**config.mk**
```make
export PLATFORM = asap7
export DESIGN_NAME = ascii_decimal_stream_parser
export DESIGN_NICKNAME = d
export VERILOG_FILES = /design/src/rtl/ascii_num_pkg.sv /design/src/rtl/ascii_byte_classify.sv /design/src/rtl/ascii_decimal_stream_parser.sv
export SDC_FILE = /design/constraint.sdc
export NUM_CORES = 1
export LEC_CHECK = 0
export ABC_AREA = 1
export BUFFER_PORTS_ARGS = -buffer_cell BUFx4_ASAP7_75t_R
export CORE_ASPECT_RATIO = 0.7
export CORE_MARGIN = 1.5
export CORE_UTILIZATION = 35
export CORNER = WC
export CTS_CLUSTER_DIAMETER = 50
export CTS_CLUSTER_SIZE = 40
export DETAILED_ROUTE_END_ITERATION = 16
export SYNTH_ARGS = -nofsm -noshare
export SYNTH_HDL_FRONTEND = slang
export SYNTH_SLANG_ARGS = --single-unit
```
**constraint.sdc**
```tcl
# times in ps, capacitances in fF
create_clock -name clock -period 1750 [get_ports clock]
set_input_delay 87.5 -clock clock [delete_from_list [all_inputs] [get_ports clock]]
set_output_delay 87.5 -clock clock [all_outputs]
set_load 0.5 [all_outputs]
```
**src/rtl/ascii_num_pkg.sv**
```systemverilog
// ascii_num_pkg: shared constants, FSM states and byte classes for the ASCII decimal parser.
package ascii_num_pkg;
    localparam logic [7:0] ASCII_ZERO  = 8'h30;
    localparam logic [7:0] ASCII_NINE  = 8'h39;
    localparam logic [7:0] ASCII_MINUS = 8'h2D;
    typedef enum logic [1:0] {IDLE, ACCUM, DISCARD, HOLD} state_t;
    typedef enum logic [1:0] {DIGIT, DELIM_C, MINUS_C, OTHER} byte_class_t;
endpackage

```
**src/rtl/ascii_byte_classify.sv**
```systemverilog
// ascii_byte_classify: combinational byte classifier with digit value extraction.
module ascii_byte_classify
    import ascii_num_pkg::*;
(
    input  logic [7:0]  data,
    input  logic [7:0]  delim,
    output byte_class_t cls,
    output logic [3:0]  digit
);
    always_comb begin
        digit = 4'(data - ASCII_ZERO);
        cls   = data == delim ? DELIM_C :
                (data >= ASCII_ZERO && data <= ASCII_NINE) ? DIGIT :
                data == ASCII_MINUS ? MINUS_C : OTHER;
    end
endmodule

```
**src/rtl/ascii_decimal_stream_parser.sv**
```systemverilog
// ascii_decimal_stream_parser: streams ASCII decimal fields into saturating binary results.
// Define ASCII_PARSER_SIGN_EN to accept a leading '-' and produce two's complement results.
module ascii_decimal_stream_parser
    import ascii_num_pkg::*;
#(
    parameter int         WIDTH      = 32,
    parameter int         MAX_DIGITS = 6,
    parameter logic [7:0] DELIM      = 8'h0A
) (
    input  logic                               clock,
    input  logic                               reset,
    input  logic                               in_valid,
    output logic                               in_ready,
    input  logic [7:0]                         in_data,
    output logic                               out_valid,
    input  logic                               out_ready,
    output logic [WIDTH-1:0]                   out_number,
    output logic [$clog2(MAX_DIGITS+1)-1:0]    out_digits,
    output logic                               out_error,
    output logic                               out_overflow
);
    localparam int CW = $clog2(MAX_DIGITS + 1);
    localparam logic [WIDTH+3:0] ONE  = 1;
    localparam logic [WIDTH+3:0] TEN  = 10;
    localparam logic [WIDTH+3:0] FULL = (ONE << WIDTH) - ONE;
    localparam logic [WIDTH+3:0] HALF = ONE << (WIDTH - 1);
`ifdef ASCII_PARSER_SIGN_EN
    localparam bit SIGN_EN = 1'b1;
`else
    localparam bit SIGN_EN = 1'b0;
`endif

    state_t           state, state_nx;
    byte_class_t      cls;
    logic [3:0]       digit;
    logic [WIDTH-1:0] acc, acc_nx;
    logic [CW-1:0]    cnt, cnt_nx;
    logic             neg, neg_nx, ovf, ovf_nx, err, err_nx;
    logic [WIDTH+3:0] prod, lim;
    logic             full, dig_ovf, take;

    ascii_byte_classify u_classify (
        .data  (in_data),
        .delim (DELIM),
        .cls   (cls),
        .digit (digit)
    );

    assign in_ready  = state != HOLD;
    assign out_valid = state == HOLD;
    assign take      = in_valid && in_ready;
    // Negative fields may reach one further than positive ones in two's complement.
    assign lim       = !SIGN_EN ? FULL : neg ? HALF : HALF - ONE;
    assign prod      = {4'b0, acc} * TEN + {{WIDTH{1'b0}}, digit};
    assign full      = cnt == CW'(MAX_DIGITS);
    assign dig_ovf   = ovf || full || prod > lim;

    always_comb begin
        state_nx = state;
        acc_nx   = acc;
        cnt_nx   = cnt;
        neg_nx   = neg;
        ovf_nx   = ovf;
        err_nx   = err;
        case (state)
            IDLE, ACCUM: if (take) begin
                if (cls == DIGIT) begin
                    state_nx = ACCUM;
                    acc_nx   = dig_ovf ? lim[WIDTH-1:0] : prod[WIDTH-1:0];
                    cnt_nx   = full ? cnt : cnt + CW'(1);
                    ovf_nx   = dig_ovf;
                end else if (cls == DELIM_C) begin
                    state_nx = HOLD;
                    err_nx   = cnt == '0;
                end else if (SIGN_EN && cls == MINUS_C && state == IDLE) begin
                    state_nx = ACCUM;
                    neg_nx   = 1'b1;
                end else begin
                    state_nx = DISCARD;
                    err_nx   = 1'b1;
                end
            end
            DISCARD: state_nx = take && cls == DELIM_C ? HOLD : DISCARD;
            HOLD: if (out_ready) begin
                state_nx = IDLE;
                acc_nx   = '0;
                cnt_nx   = '0;
                neg_nx   = 1'b0;
                ovf_nx   = 1'b0;
                err_nx   = 1'b0;
            end
            default: state_nx = IDLE;
        endcase
    end

    always_ff @(posedge clock)
        state <= reset ? IDLE : state_nx;

    always_ff @(posedge clock) begin
        if (reset) begin
            acc          <= '0;
            cnt          <= '0;
            neg          <= 1'b0;
            ovf          <= 1'b0;
            err          <= 1'b0;
            out_number   <= '0;
            out_digits   <= '0;
            out_error    <= 1'b0;
            out_overflow <= 1'b0;
        end else begin
            acc <= acc_nx;
            cnt <= cnt_nx;
            neg <= neg_nx;
            ovf <= ovf_nx;
            err <= err_nx;
            if (state != HOLD && state_nx == HOLD) begin
                out_number   <= err_nx ? '0 : neg_nx ? '0 - acc_nx : acc_nx;
                out_digits   <= cnt_nx;
                out_error    <= err_nx;
                out_overflow <= ovf_nx;
            end else if (state == HOLD && state_nx == IDLE) begin
                out_number   <= '0;
                out_digits   <= '0;
                out_error    <= 1'b0;
                out_overflow <= 1'b0;
            end
        end
    end
endmodule

```
==> results.md <==
- Num rows: 66
- Crit end category: register
- Clock Sinks: 77
- M3 WL: ~1600 µm
- Post-Syn Area: ~160 µm²
- Async SR Flop Fraction: 0%
- DPL Wire Length: around 3000 µm
- Status: completed
- FILL cells: ~2,300
- Avg Cell Area, Syn: between 0.1 and 0.15 µm²
- 1st-iter DRT viols: around 150
- Peak VDD IR: slightly below 0.0004 V
- Worst-Margin Slew: roughly 260 ps
- ANT cells: 0
- Reg2reg setup slack: between 400 and 500 ps
- Clock root cell: BUFx8
- Reg2reg start: acc[3]$_SDFF_PP0_
- Routed length on M2: ~1700 µm
- Synth Warn #: 1
- Fin nets: 1,505
- Detailed Routing Iterations Pass 1: 4
- Max-slew violation count: 0
- Die Span X: between 20 and 30 µm
- Global-route wire length before repair: approximately 5500 µm
- RSZ-0062 raised after global routing: no
- Critical Path Max Stage Delay: ~140 ps
- Max Fclk: ~760 MHz
- Sequential share of the synthesized area: around 14%
- Post-synth cell types: 41
- Antenna viol nets, final: 0
- WP data arrival: between 1000 and 1500 ps
- CP Launch Type: register
- Initial core utilization: 35.52%
- Hold Crit Depth: 1
- Worst-Skew Late Latency: 79 ps
- Worst Hold Margin: between 70 and 80 ps
- Post-route total power: 96.10 µW
- Top delay family on crit path: simple AND/OR/NAND/NOR gates
- Max_cap viols: 0
- Total GRT Usage: between 7 and 8%
- Worst hold endpoint: out_number[10]$_SDFFE_PP0P_
- CP Class: register to register
- DP Worst Slack: ~450 ps
- Vias in the first global route: about 10,000
- Syn Nets: about 1,500
- Die height: 21.06 µm
- FF+latch count, synth: between 70 and 80
- Max clock buf depth: 2
- Full die area: just over 600 µm²
- Reg clk slew, reported paths: 25 ps
- Setup Skew: 5.579 ps
- Capture point of the worst reg-to-reg path: out_number[22]$_SDFFE_PP0P_
- Htree depth: 3
- Hold Crit Class: register to register
- GP Congestion: a little under 0.6
- Vias post-DR: about 11,000
- I/O Buffers: 50
- Synth Instances: between 1,000 and 1,500
- Pin count of the biggest net entering global routing: 31
- R2R depth: 25
- CTS buffer count: 9
- CTS tree: done
- Final TNS setup: 0 ps
- Leakage power: 2305 nW
- Finished Core Util: a little under two fifths
- Slew HR: about a fifth
- Power Density: 569.2 nW/µm²
- Worst setup margin: 439.6 ps
- Critical Path Fanout Max: 12
- Share of layout cells above drive strength 1: 24.18%
- WP data required: roughly 1800 ps
- Global route total overflow: 0
- Routed len/inst: approximately 2.1 µm
- Tmin final: 1310 ps
- Main synth FF type: DFFHQNx1
- DR DRC count: 0
- I/O Pins: slightly above 50
- Syn-to-layout area delta: 3.559%
- Hold path start: out_number[10]$_SDFFE_PP0P_
- DR WL M4: around 270 µm
- Core box area: 459.0 µm²
- Post_cts resized: 0
- Via/cell ratio: approximately 6.9
- Final wirelength: between 3000 and 4000 µm
- Hold Vio Cnt, Final: 0
- Post-CTS setup buffers: 0
- Slowest-stage cell, CP: DFFHQNx1
- Cell with the most instances on the worst path: NAND2x1
- Crit path buf inv count: 1
- Tcrit/Tclk final: between 70 and 80%
- Hold-fix buffers, CTS: 0
- Endpoints failing setup: 0
## metrics by stage
step / cells / cell area (µm²)
CTS: 1659 / 168.8
global route: 1659 / 168.8
detailed placement: 1645 / 166.8
finish: 1659 / 168.8
floorplan: 1490 / 163.0
global placement: 1645 / 166.8
## power by group
group          switching, mW  leakage, nW  internal (mW)  total (mW)
clock                 0.0151         38.2         0.0162      0.0314
combinational         0.0123         2070        0.00718      0.0216
sequential           0.00117          194         0.0417      0.0431
## sequential cells by signal, summed over array words and instances (netlist names)
register      flops
cnt               3
neg               1
ovf               1
state             2
acc              32
out_error         1
err               1
out_digits        3
out_number       32
out_overflow      1
## per-layer routing
metal / share of wire [%] / global-route usage (%)
M2: 47 / 19.26
M5: 0.85 / 0.7633
M3: 44 / 12.68
M6: 0 / 0
M7: 0 / 0
M4: 7.7 / 1.691
## worst max-delay path by stage
stage	endpoint	depth (start not counted)	slack, ps	startpoint
after floorplan	out_number[22]$_SDFFE_PP0P_	25	645	acc[3]$_SDFF_PP0_
after global placement	out_number[22]$_SDFFE_PP0P_	25	471	acc[3]$_SDFF_PP0_
after detailed placement	out_number[25]$_SDFFE_PP0P_	24	447	acc[3]$_SDFF_PP0_
after CTS	out_number[22]$_SDFFE_PP0P_	25	441	acc[3]$_SDFF_PP0_
after global routing	out_number[22]$_SDFFE_PP0P_	25	370	acc[3]$_SDFF_PP0_
final	out_number[22]$_SDFFE_PP0P_	25	440	acc[3]$_SDFF_PP0_
## cell usage in the layout (no fill, tap or decap), types with 14 or more instances in the layout
master    netlist  routed
NOR2x2         22      22
OAI21x1       132     132
XOR2x2         86      86
AND2x2         65      65
NAND2x1       170     170
BUFx4           0      50
INVx1         257     256
NAND3x1        43      43
NOR3x1         24      24
AO32x1         14      14
AND3x1         15      15
NAND2x2        27      27
DFFHQNx1       77      77
AO21x1         49      48
NOR2x1        214     214
OA21x2         33      33
XNOR2x2        21      21
AOI21x1       105     105
## final cells by class
type | count | area [µm²] | area share, %
multi-input cells | 1080 | 122.1 | 72.34
flip-flops and latches | 77 | 22.45 | 13.30
inverters | 265 | 11.72 | 6.943
repair buffers | 57 | 5.613 | 3.325
well taps | 166 | 4.841 | 2.867
clock buffers | 10 | 1.779 | 1.054
clock inverters | 4 | 0.2916 | 0.1727
## logic make-up after synthesis
logic type,synth area share (%)
compound gates,24.45
xor+xnor,11.17
fa+ha+maj,0.8585
buf+inv,11.32
flops,13.77
simple gates,38.43
## synthesized netlist by cell type, types with 21 or more instances
| cell | count | share of area (%) |
|---|---|---|
| INVx1 | 257 | 6.9 |
| NOR2x1 | 214 | 11 |
| NAND2x1 | 170 | 9.1 |
| OAI21x1 | 132 | 9.4 |
| AOI21x1 | 105 | 7.5 |
| XOR2x2 | 86 | 8.5 |
| DFFHQNx1 | 77 | 14 |
| AND2x2 | 65 | 3.5 |
| AO21x1 | 49 | 2.6 |
| NAND3x1 | 43 | 4.2 |
| BUFx2 | 37 | 1.7 |
| OA21x2 | 33 | 2.1 |
| NAND2x2 | 27 | 2.4 |
| NOR3x1 | 24 | 2.4 |
| NOR2x2 | 22 | 2.0 |
| XNOR2x2 | 21 | 2.1 |
No activity file was read; power rests on OpenSTA's default activity.
